## src/rtl/store_unit.sv

```systemverilog
// store_unit: memory-stage executor for SB/SH/SW stores with alignment check,
// lane replication and a single-outstanding req/ack transaction with ack timeout.
package store_unit_pkg;
    typedef logic [3:0] oper_t;
    localparam oper_t OP_NOP = 4'd0;
    localparam oper_t OP_SB  = 4'd1;
    localparam oper_t OP_SH  = 4'd2;
    localparam oper_t OP_SW  = 4'd3;
endpackage

module store_unit
    import store_unit_pkg::*;
#(
    parameter int TIMEOUT_CYCLES = 255,
    parameter int TO_W           = 8
) (
    input  logic        clk,
    input  logic        rst_n,
    input  logic        in_valid,
    output logic        in_ready,
    input  oper_t       in_op,
    input  logic [31:0] in_base,
    input  logic [31:0] in_imm,
    input  logic [31:0] in_data,
    output logic        mem_req,
    output logic [31:0] mem_addr,
    output logic [3:0]  mem_be,
    output logic [31:0] mem_wdata,
    input  logic        mem_ack,
    output logic        done_valid,
    output logic [1:0]  done_fault,
    output logic [31:0] done_addr
);
    typedef enum logic [1:0] {IDLE, REQ, RESP} state_t;

    state_t          state, state_nx;
    logic [31:0]     eaddr, eaddr_q, wdata_d, wdata_q;
    logic [3:0]      be_d, be_q;
    logic [1:0]      fault_q;
    logic [TO_W-1:0] cnt;
    logic            is_sb, is_sh, is_sw, is_store, misaligned, last;

    always_comb begin
        eaddr      = in_base + in_imm;
        is_sb      = in_op == OP_SB;
        is_sh      = in_op == OP_SH;
        is_sw      = in_op == OP_SW;
        is_store   = is_sb || is_sh || is_sw;
        misaligned = (is_sh && eaddr[0]) || (is_sw && eaddr[1:0] != 2'b00);
        be_d       = is_sb ? 4'b0001 << eaddr[1:0] : is_sh ? 4'b0011 << eaddr[1:0] : 4'b1111;
        wdata_d    = is_sb ? {4{in_data[7:0]}} : is_sh ? {2{in_data[15:0]}} : in_data;
        last       = cnt == TO_W'(TIMEOUT_CYCLES - 1);
    end

    always_ff @(posedge clk or negedge rst_n) begin
        if (!rst_n) state <= IDLE;
        else        state <= state_nx;
    end

    always_comb begin
        state_nx = state;
        case (state)
            IDLE:    state_nx = !in_valid ? IDLE : (is_store && !misaligned) ? REQ : RESP;
            REQ:     state_nx = (mem_ack || last) ? RESP : REQ;
            default: state_nx = IDLE;
        endcase
    end

    // Transaction context is captured at accept; only the counter and timeout fault evolve in REQ.
    always_ff @(posedge clk or negedge rst_n) begin
        if (!rst_n) begin
            eaddr_q <= '0;
            be_q    <= '0;
            wdata_q <= '0;
            fault_q <= '0;
            cnt     <= '0;
        end else if (state == IDLE && in_valid) begin
            eaddr_q <= eaddr;
            be_q    <= be_d;
            wdata_q <= wdata_d;
            fault_q <= misaligned ? 2'b01 : 2'b00;
            cnt     <= '0;
        end else if (state == REQ && !mem_ack) begin
            cnt     <= cnt + 1'b1;
            fault_q <= last ? 2'b10 : fault_q;
        end
    end

    always_comb begin
        in_ready   = state == IDLE;
        mem_req    = state == REQ;
        mem_addr   = mem_req ? {eaddr_q[31:2], 2'b00} : '0;
        mem_be     = mem_req ? be_q : '0;
        mem_wdata  = mem_req ? wdata_q : '0;
        done_valid = state == RESP;
        done_fault = done_valid ? fault_q : '0;
        done_addr  = done_valid ? eaddr_q : '0;
    end
endmodule

```

## config.mk

```make
export PLATFORM = ihp-sg13g2
export DESIGN_NAME = store_unit
export DESIGN_NICKNAME = d
export VERILOG_FILES = /design/src/rtl/store_unit.sv
export SDC_FILE = /design/constraint.sdc
export NUM_CORES = 1
export LEC_CHECK = 0
export BUFFER_PORTS_ARGS = -buffer_cell sg13g2_buf_2
export CAP_MARGIN = 20
export CORE_AREA = 17 17 168 171
export CTS_CLUSTER_SIZE = 6
export DETAILED_ROUTE_END_ITERATION = 10
export DIE_AREA = 0 0 185 188
export MAX_ROUTING_LAYER = Metal4
export PLACE_DENSITY = 0.71
export RECOVER_POWER = 100
export REMOVE_ABC_BUFFERS = 1
export SLEW_MARGIN = 20
export SYNTH_ARGS = -nofsm -noshare
export SYNTH_HDL_FRONTEND = slang
export SYNTH_SLANG_ARGS = --single-unit
```

## constraint.sdc

```tcl
create_clock -name clk -period 2.85 [get_ports clk]
set_clock_uncertainty 0.15 [all_clocks]
set_input_delay 0.4275 -clock clk [delete_from_list [all_inputs] [get_ports clk]]
set_output_delay 0.4275 -clock clk [all_outputs]
set_load 0.005 [all_outputs]
```

==> reports/qor.log, run 1 <==
INFO  outcome        result_of_the_run=finished with violations
INFO  outcome        failed_checks=max-fanout violations
INFO  setup_path     required=2.86ns
INFO  logic_synthesis avg_inst_size_synth=14.3um^2
INFO  die            floorplan.io_pins=209
INFO  place          detailed_place_hpwl=19.3mm
INFO  setup_path     rrSetupSlack=1.19ns
INFO  global_route   grt_overflow=0
INFO  hold_path      worst_hold_path_type=flop to flop
INFO  setup_path     crit_path_start_kind=input port
INFO  die            starting_density=0.441
INFO  logic_synthesis total_of_flip_flops_plus_latches_after_synthesis=80
INFO  layout         num-nets-final=1,043
INFO  clocking       cts.sinks=80
INFO  setup_path     critical_path.reg2reg.startpoint=state[0]
INFO  power          p_per_area=300mW/mm^2
INFO  layout         leading_cell_type_in_the_layout_fill_and_taps_excluded=sg13g2_buf_1
INFO  layout         layout-drive-gt1-share=0.132
INFO  setup_path     timing.critical_path.to=eaddr_q[29]
INFO  setup_path     worst-endpoint-arrival=2.46ns
INFO  setup_path     top_family_by_delay_on_critical_path=simple AND/OR/NAND/NOR gates
INFO  die            core-area=0.0228mm^2
INFO  clocking       post_cts_setup_inserts=0
INFO  sta            timing_max_transition_violations_final=0
INFO  run            drv.max_cap_violation_count=0
INFO  place          input_output_buffers=206
INFO  layout         utilization_after_layout=0.552
INFO  layout         antenna-diode-count=0
INFO  clocking       maximum_number_of_buffers_from_clock_root_to_sink=2
INFO  drt            ant_nets=0
INFO  setup_path     critPathKind=input port to flop
INFO  clocking       ctsHtreeMaxLevel=4
INFO  global_route   grt_pass1_vias=5,730
INFO  setup_path     timing.critical_path.depth=13
INFO  sta            fanout_violations=1
INFO  sta            achievable-frequency=0.409GHz
INFO  setup_path     most_frequent_cell_on_the_critical_path=sg13g2_a221oi_1
INFO  clocking       cts_hold_buf=0
INFO  power          power.leakage=702nW
INFO  global_route   grt_start_max_net_pins=17
INFO  setup_path     r2r-end=cnt[7]
INFO  drt            drt-pass1-iter-count=4
INFO  drt            dr_total_vias=5,403
INFO  sta            tightest_slew=0.713ns
INFO  layout         top_library_cells_by_usage_in_the_layout_fill_and_taps_aside=sg13g2_buf_1, sg13g2_and2_1, sg13g2_buf_2
INFO  clocking       worstSkewPairLatency=0.29ns
INFO  sta            finalCritPeriodShare=0.858
INFO  logic_synthesis synth_area=0.0101mm^2
INFO  clocking       clk_pin_slew_worst_paths=0.03ns
INFO  logic_synthesis synth_seq_area_share=0.390
INFO  sta            final-setup-viol-count=0
INFO  setup_path     critical_path.n_buffers_inverters=1
INFO  setup_path     startpoint=in_base[6]
INFO  setup_path     critical_path.max_stage_delay=0.28ns
INFO  setup_path     ff2ff_path_depth=7
INFO  logic_synthesis synthesis.instances=701
INFO  drt            wire_per_inst=24.6um
INFO  setup_path     worstPathMaxFanout=5
INFO  drt            drc=0
INFO  die            die-area=0.0348mm^2
INFO  global_route   global_route_wire_length_before_repair=36.3mm
INFO  layout         syn_to_final_growth=25.0%
INFO  global_route   grt_antenna_before_repair=0
INFO  drt            post_drt_via_cell_ratio=5.77
INFO  setup_path     series_of_cell_instances_along_the_critical_path=buf_2 > xor2_1 > nand3_1 > nor3_1 > a221oi_1 > a21oi_1 > a221oi_1 > nor4_2 > a21oi_2 > a221oi_1 > or3_1 > nand4_1 > nand4_1
INFO  die            tap_count=0
INFO  die            dieWidth=185um
INFO  global_route   global_route.usage.total=0.121
INFO  clocking       cts_resized=0
INFO  sta            period_needed=2.45ns
INFO  sta            setup_total_negative_slack=0ns
INFO  sta            final_hold_viol_count=0
INFO  die            fp_rows=40
INFO  sta            grt_setup_unrepaired=false
INFO  drt            drt-total-wl=23.1mm
INFO  setup_path     crit_path_top_delay_cell=sg13g2_nor4_2
INFO  sta            slew-limit-headroom=0.716
INFO  die            height_of_the_die=188um
INFO  logic_synthesis yosys_warnings=1
INFO  logic_synthesis post_synth_num_cell_types=31
INFO  power          peakVddDrop=6.37mV
INFO  setup_path     cp-end-kind=flop
INFO  clocking       cts_tree=built
INFO  clocking       cts_made_buffers=17
INFO  drt            detail_route.iter0.violations=206
INFO  place          gp_congestion=0.705
INFO  clocking       cts-root-buf=sg13g2_buf_8
-- tightest hold or removal path: stages, from the launching register on --
cell and delay, ns:
sg13g2_dfrbpq_1 0.17, sg13g2_nand2_1 0.04, sg13g2_o21ai_1 0.04
-- flip-flops by register name, indices dropped and copies added, names as in the netlist --
| register | cells |
|---|---|
| eaddr_q | 32 |
| wdata_q | 32 |
| cnt | 8 |
| be_q | 4 |
| fault_q | 2 |
| state | 2 |
-- where the power goes --
| group | internal [mW] | switching (mW) |
|---|---|---|
| logic | 0.296 | 0.336 |
| registers | 1.84 | 0.104 |
| clock network | 0.838 | 0.350 |
-- per-layer routing --
layer | GRT usage | up-vias | part of all wire | wire length, um
Metal5 | - | - | 0 | 0
Metal4 | 0.00113 | 0 | 0.014 | 321
Metal3 | 0.144 | 61 | 0.46 | 10500
Metal2 | 0.211 | 2457 | 0.53 | 12200
Metal1 | - | 2885 | - | -
-- Yosys cell counts, drive strengths merged --
cell type / count / area, um^2
and2: 117 / 1060
dfrbpq: 80 / 3920
nand2: 79 / 573
o21ai: 68 / 617
nor2: 52 / 377
buf: 43 / 321
xnor2: 42 / 610
a21oi: 39 / 370
xor2: 27 / 392
mux2: 26 / 472
a221oi: 21 / 305
inv: 20 / 109
nand3: 15 / 136
a21o: 13 / 165
or2: 12 / 109
a22oi: 11 / 119
and3: 6 / 76.2
nand4: 6 / 65.3
nor2b: 5 / 49.0
nor3: 5 / 45.4
nor4: 5 / 65.3
nand2b: 3 / 27.2
nand3b: 2 / 25.4
or3: 2 / 25.4
or4: 1 / 14.5
tielo: 1 / 7.26
-- worst min path at each step --
stage,from,endpoint,slack [ns],depth (start not counted)
after floorplan,be_q[0],be_q[0],0.11,2
after global placement,wdata_q[8],wdata_q[8],0.12,2
after detailed placement,wdata_q[13],wdata_q[13],0.13,2
after CTS,be_q[3],be_q[3],0.13,2
after global routing,wdata_q[10],wdata_q[10],0.15,2
final,be_q[3],be_q[3],0.13,2
-- metrics by stage --
stage	setup slack, ns	hold WS [ns]	power, mW	cell area (um^2)	instances
final	0.404	0.135	3.77	12600	937
after CTS	0.429	0.135	3.82	12800	937
after detailed placement	0.142	0.127	2.62	12000	920
after floorplan	0.388	0.112	2.31	9740	659
after global routing	0.124	0.149	3.93	12600	937
after global placement	0.167	0.122	2.61	12000	920
-- logic make-up (layout without fill, tap and decap cells) --
kind of cell,after synthesis,after routing,share of synthesized area
AOI/OAI and AO/OA,152,152,0.157
DFF,80,80,0.390
and+or+nand+nor,310,310,0.264
buffers and inverters,63,298,0.0428
other,1,2,0.000722
muxes,26,26,0.0469
xor gates and xnor gates,69,69,0.0996
-- cell type report --
class | count | area [um^2]
clock buffers | 17 | 749
flip-flops and latches | 80 | 3920
inverters | 20 | 109
fillers | 1355 | 10200
tie cells | 2 | 14.5
repair buffers | 261 | 2080
multi-input cells | 557 | 5700
Power figures use the tool's default switching activity.
==> inputs of run 2 (changes only) <==
- ABC_AREA: unset -> 1
- CORE_AREA: 17 17 168 171 -> 17 17 164 167
- DIE_AREA: 0 0 185 188 -> 0 0 181 184
- PLACE_DENSITY: 0.71 -> 0.72
==> reports/qor.log, run 2 <==
INFO  drt            drt-total-wl=22.1mm
INFO  drt            dr_total_vias=5,239
INFO  global_route   global_route_wire_length_before_repair=34.5mm
INFO  die            starting_density=0.444
INFO  outcome        failed_checks=max-fanout violations
INFO  sta            final_hold_viol_count=0
INFO  clocking       worstSkewPairLatency=0.29ns
INFO  run            drv.max_cap_violation_count=0
INFO  clocking       clk_pin_slew_worst_paths=0.03ns
INFO  drt            drc=0
INFO  setup_path     most_frequent_cell_on_the_critical_path=sg13g2_nand2_2
INFO  logic_synthesis synthXorXnorAreaFrac=0.0470
INFO  drt            ant_nets=0
INFO  place          gp_congestion=0.688
INFO  power          power.leakage=644nW
INFO  setup_path     crit_path_top_delay_cell=sg13g2_buf_1
INFO  drt            post_drt_via_cell_ratio=5.19
INFO  die            height_of_the_die=184um
INFO  layout         num-nets-final=1,115
INFO  logic_synthesis ys_top_cells_by_area=sg13g2_dfrbpq_1, sg13g2_nor2_1, sg13g2_a21oi_1, sg13g2_nand2_1, sg13g2_inv_1
INFO  logic_synthesis synth.most_common_cell=sg13g2_nor2_1
INFO  logic_synthesis synthesis.instances=763
INFO  drt            metal4WireLength=547um
INFO  outcome        result_of_the_run=finished with violations
INFO  global_route   global_route.usage.total=0.125
INFO  drt            wirelength_metal2=12.6mm
INFO  setup_path     required=2.88ns
INFO  layout         utilization_after_layout=0.563
INFO  die            fp_rows=39
INFO  die            floorplan.io_pins=209
INFO  global_route   grt_pass1_vias=5,437
INFO  clocking       cts_tree=built
INFO  hold_path      min_from=wdata_q[5]
INFO  clocking       maximum_number_of_buffers_from_clock_root_to_sink=2
INFO  logic_synthesis yosys_warnings=1
INFO  drt            wire_per_inst=21.9um
INFO  clocking       cts_resized=0
INFO  logic_synthesis yosys_most_used_dff=sg13g2_dfrbpq_1
INFO  layout         top_regs=eaddr_q (32), wdata_q (32), cnt (8)
INFO  setup_path     cp-end-kind=flop
INFO  global_route   grt_start_max_net_pins=17
INFO  logic_synthesis yosys.area.top_type=sg13g2_dfrbpq_1
INFO  hold_path      worst_hold_path_type=flop to flop
INFO  layout         syn_to_final_growth=27.0%
INFO  logic_synthesis post_synth_num_cell_types=26
INFO  logic_synthesis combinational_family_with_the_most_area_after_synthesis=simple AND/OR/NAND/NOR gates
INFO  sta            timing_max_transition_violations_final=0
INFO  global_route   grt_overflow=0
INFO  logic_synthesis synthSimpleGateAreaFrac=0.328
INFO  drt            top_metal_used=Metal4
INFO  sta            tightest_slew=0.346ns
INFO  place          detailed_place_hpwl=18.9mm
INFO  sta            final-setup-viol-count=0
INFO  setup_path     worstPathMaxFanout=3
INFO  sta            slew-limit-headroom=0.862
INFO  layout         antenna-diode-count=0
INFO  drt            dr_wl_metal3=8.98mm
INFO  power          peakVddDrop=4.50mV
INFO  clocking       ctsHtreeMaxLevel=4
INFO  setup_path     rrSetupSlack=1.16ns
INFO  sta            setup_total_negative_slack=0ns
INFO  setup_path     critical_path.max_stage_delay=0.13ns
INFO  die            tap_count=0
INFO  setup_path     critPathKind=input port to flop
INFO  layout         leading_cell_type_in_the_layout_fill_and_taps_excluded=sg13g2_nor2_1
INFO  sta            grt_setup_unrepaired=false
INFO  setup_path     crit_path_start_kind=input port
INFO  logic_synthesis netlist_top_cells_count=sg13g2_nor2_1, sg13g2_inv_1, sg13g2_nand2_1
INFO  logic_synthesis avg_inst_size_synth=12.5um^2
INFO  die            core-area=0.0216mm^2
INFO  die            die-area=0.0333mm^2
INFO  sta            achievable-frequency=0.394GHz
INFO  hold_path      hold_path_end=wdata_q[5]
INFO  global_route   grt_antenna_before_repair=0
INFO  drt            detail_route.iter0.violations=267
INFO  sta            period_needed=2.54ns
INFO  layout         n_fill_cell=1,320
INFO  sta            fanout_violations=1
INFO  logic_synthesis yosys-mux-area-fraction=0
INFO  clocking       cts_hold_buf=0
INFO  layout         layout-drive-gt1-share=0.195
INFO  setup_path     ff2ff_path_depth=8
INFO  hold_path      whs_path_depth=2
INFO  layout         multiInputGateArea=0.00474mm^2
INFO  clocking       cts-root-buf=sg13g2_buf_8
INFO  clocking       cts.sinks=80
INFO  setup_path     r2r-end=wdata_q[12]
INFO  setup_path     critical_path.reg2reg.startpoint=state[0]
INFO  logic_synthesis total_of_flip_flops_plus_latches_after_synthesis=80
INFO  sta            timing.hold.ws=0.136ns
INFO  clocking       cts_made_buffers=17
INFO  place          input_output_buffers=206
INFO  logic_synthesis synth_area=0.00957mm^2
INFO  die            dieWidth=181um
INFO  setup_path     worst-endpoint-arrival=2.56ns
INFO  logic_synthesis synth_seq_area_share=0.409
INFO  setup_path     startpoint=in_imm[0]
INFO  logic_synthesis synthDominantCellAreaShare=0.409
INFO  drt            drt-pass1-iter-count=5
INFO  logic_synthesis post_synthesis_compound_gate_area_fraction=0.122
INFO  layout         seqCellArea=0.00392mm^2
INFO  layout         top_library_cells_by_usage_in_the_layout_fill_and_taps_aside=sg13g2_nor2_1, sg13g2_buf_2, sg13g2_buf_1
INFO  clocking       post_cts_setup_inserts=0
INFO  sta            finalCritPeriodShare=0.890
INFO  power          p_per_area=306mW/mm^2
==> run 2: critical path, delay by kind of cell <==
family	cells	cell delay (ns)
and+or+nand+nor	32	1.83
buffers and inverters	2	0.20
AOI/OAI and AO/OA	1	0.11
==> run 2: metal layers <==
layer   vias up  global-route usage
Metal5        -                   -
Metal4        0             0.00317
Metal3       90               0.131
Metal2     2226               0.240
Metal1     2923                   -
==> run 2: layout make-up <==
cell class | instances | share of cell area
Clock buffer | 17 | 0.0616
Inverter | 112 | 0.0504
Multi-Input combinational cell | 538 | 0.390
Sequential cell | 80 | 0.322
Tie cell | 2 | 0.00119
Timing Repair Buffer | 260 | 0.175
==> run 2: stage by stage <==
step,instance area (um^2),worst slack [ns],power [mW],std cells
floorplan,9320,0.390,2.27,732
global placement,11600,0.109,2.55,992
detailed placement,11600,0.0383,2.57,992
CTS,12300,0.341,3.77,1009
global route,12200,0.0484,3.89,1009
finish,12200,0.314,3.72,1009
==> run 2: how the worst max path moves through the flow <==
stage	to	slack [ns]	depth (start not counted)
after floorplan	eaddr_q[30]	0.39	33
after global placement	eaddr_q[30]	0.11	35
after detailed placement	eaddr_q[31]	0.04	36
after CTS	eaddr_q[31]	0.34	36
after global routing	eaddr_q[30]	0.05	35
final	eaddr_q[30]	0.31	35
==> run 2: logic make-up (layout without fill, tap and decap cells) <==
| family | after synthesis | count (layout) |
|---|---|---|
| AND/OR/NAND/NOR | 385 | 385 |
| buffers and inverters | 144 | 389 |
| flip-flops | 80 | 80 |
| AO/OA/AOI/OAI | 122 | 122 |
| XOR/XNOR | 31 | 31 |
| other | 1 | 2 |
==> run 2: power breakdown <==
part	switching, mW	internal (mW)
Sequential	0.0676	1.80
Clock	0.351	0.838
Combinational	0.378	0.278
==> inputs of run 3 (changes only) <==
- clock period: 2.85 -> 3.3 ns (I/O delays scaled with it)
==> reports/qor.log, run 3 (synthesis gave the netlist of run 2 again) <==
INFO  die            height_of_the_die=184um
INFO  sta            fanout_violations=1
INFO  sta            final_hold_viol_count=0
INFO  power          power.leakage=638nW
INFO  layout         top_library_cells_by_usage_in_the_layout_fill_and_taps_aside=sg13g2_nor2_1, sg13g2_buf_1, sg13g2_buf_2
INFO  drt            drc=0
INFO  drt            dr_total_vias=5,252
INFO  run            drv.max_cap_violation_count=0
INFO  place          dpl.cell_count=993
INFO  drt            drt-total-wl=21.6mm
INFO  sta            period_needed=2.78ns
INFO  clocking       worstSkewPairLatency=0.29ns
INFO  layout         fin_area=0.0121mm^2
INFO  power          p_per_area=264mW/mm^2
INFO  setup_path     crit_path_top_delay_cell=sg13g2_o21ai_1
INFO  setup_path     crit_path_start_kind=input port
INFO  sta            slew-limit-headroom=0.855
INFO  clocking       cts_tree=built
INFO  die            die-area=0.0333mm^2
INFO  global_route   grt_antenna_before_repair=0
INFO  layout         syn_to_final_growth=26.9%
INFO  global_route   global_route_wire_length_before_repair=33.8mm
INFO  sta            timing.hold.ws=0.139ns
INFO  sta            tightest_slew=0.363ns
INFO  sta            final-setup-viol-count=0
INFO  global_route   global_route.usage.total=0.122
INFO  drt            detail_route.iter0.violations=240
INFO  sta            timing_max_transition_violations_final=0
INFO  drt            dr_wl_metal3=9.10mm
INFO  die            core-area=0.0216mm^2
INFO  setup_path     required=3.31ns
INFO  clocking       clk_pin_slew_worst_paths=0.03ns
INFO  outcome        result_of_the_run=finished with violations
INFO  layout         top_regs=eaddr_q (32), wdata_q (32), cnt (8)
INFO  layout         layout-drive-gt1-share=0.191
INFO  clocking       cts_made_buffers=17
INFO  place          gp_congestion=0.685
INFO  die            dieWidth=181um
INFO  clocking       cts.sinks=80
INFO  place          place_area=0.0116mm^2
INFO  clocking       cts-root-buf=sg13g2_buf_8
INFO  global_route   grt_overflow=0
INFO  global_route   grt_start_max_net_pins=17
INFO  drt            post_drt_via_cell_ratio=5.20
INFO  layout         num-nets-final=1,116
INFO  drt            wirelength_metal2=12.2mm
INFO  place          input_output_buffers=206
INFO  clocking       post_cts_setup_inserts=0
INFO  drt            drt-pass1-iter-count=4
INFO  setup_path     critical_path.max_stage_delay=0.25ns
INFO  global_route   grt_pass1_vias=5,441
INFO  drt            ant_nets=0
INFO  sta            achievable-frequency=0.360GHz
INFO  clocking       cts_hold_buf=0
INFO  drt            wire_per_inst=21.4um
INFO  sta            finalCritPeriodShare=0.842
INFO  die            starting_density=0.444
INFO  setup_path     cp-end-kind=flop
INFO  layout         layoutNonFillerInstCount=1,010
INFO  die            tap_count=0
INFO  setup_path     critPathKind=input port to flop
INFO  clocking       maximum_number_of_buffers_from_clock_root_to_sink=2
INFO  place          detailed_place_hpwl=18.4mm
INFO  setup_path     worstPathMaxFanout=3
INFO  die            floorplan.io_pins=209
INFO  outcome        failed_checks=max-fanout violations
INFO  setup_path     most_frequent_cell_on_the_critical_path=sg13g2_nand2_2
INFO  sta            grt_setup_unrepaired=false
INFO  layout         n_fill_cell=1,358
INFO  sta            setup_total_negative_slack=0ns
INFO  die            fp_rows=39
INFO  drt            metal4WireLength=330um
INFO  clocking       cts_resized=0
INFO  setup_path     worst-endpoint-arrival=2.79ns
INFO  power          peakVddDrop=6.69mV
INFO  layout         leading_cell_type_in_the_layout_fill_and_taps_excluded=sg13g2_nor2_1
INFO  hold_path      worst_hold_path_type=flop to flop
INFO  clocking       ctsHtreeMaxLevel=4
INFO  layout         antenna-diode-count=0
==> run 3: cell types whose count changed in the layout (fill, tap and decap cells not counted), sizes merged <==
cell and change:
buf +1
==> run 3: worst max-delay path: cells and delay by family <==
family | cells | cell delay [ns]
buffers and inverters | 1 | 0.07
and+or+nand+nor | 32 | 1.91
AOI/OAI and AO/OA | 2 | 0.33
==> run 3: final timing paths <==
| check | start | endpoint | slack [ns] | depth (start not counted) |
|---|---|---|---|---|
| worst max-delay path | in_imm[0] | eaddr_q[31] | 0.52 | 35 |
| worst min register to register | eaddr_q[3] | eaddr_q[3] | 0.14 | 2 |
| worst max register to register | state[1] | cnt[7] | 1.55 | 13 |
| max in group asynchronous | rst_n | eaddr_q[17] | 1.90 | 4 |
| min in group asynchronous | rst_n | wdata_q[10] | 0.35 | 1 |
| worst min-delay path | eaddr_q[3] | eaddr_q[3] | 0.14 | 2 |
==> run 3: power by group <==
group	total, mW	switching (mW)	internal, mW
combinational	0.563	0.324	0.240
clock	1.02	0.301	0.724
sequential	1.61	0.0573	1.56
total	3.20	0.682	2.52
==> run 3: metal layers <==
metal,global-route usage,vias up,part of all wire
Metal2,0.229,2274,0.56
Metal1,-,2919,-
Metal4,0,0,0.015
Metal5,-,-,0
Metal3,0.133,59,0.42
==> run 3: per-stage QoR <==
stage	power, mW	utilization	worst slack [ns]
after floorplan	1.96	-	0.773
after global placement	2.20	0.537	0.449
after detailed placement	2.22	0.537	0.386
after CTS	3.25	0.571	0.684
after global routing	3.35	0.563	0.216
final	3.20	0.563	0.520
==> run 3: cell type report <==
cell class | count | area, um^2 | share of cell area
repair buffers | 261 | 2130 | 0.175
multi-input cells | 538 | 4720 | 0.389
clock buffers | 17 | 749 | 0.0617
inverters | 112 | 613 | 0.0505
tie cells | 2 | 14.5 | 0.00119
flip-flops and latches | 80 | 3920 | 0.323
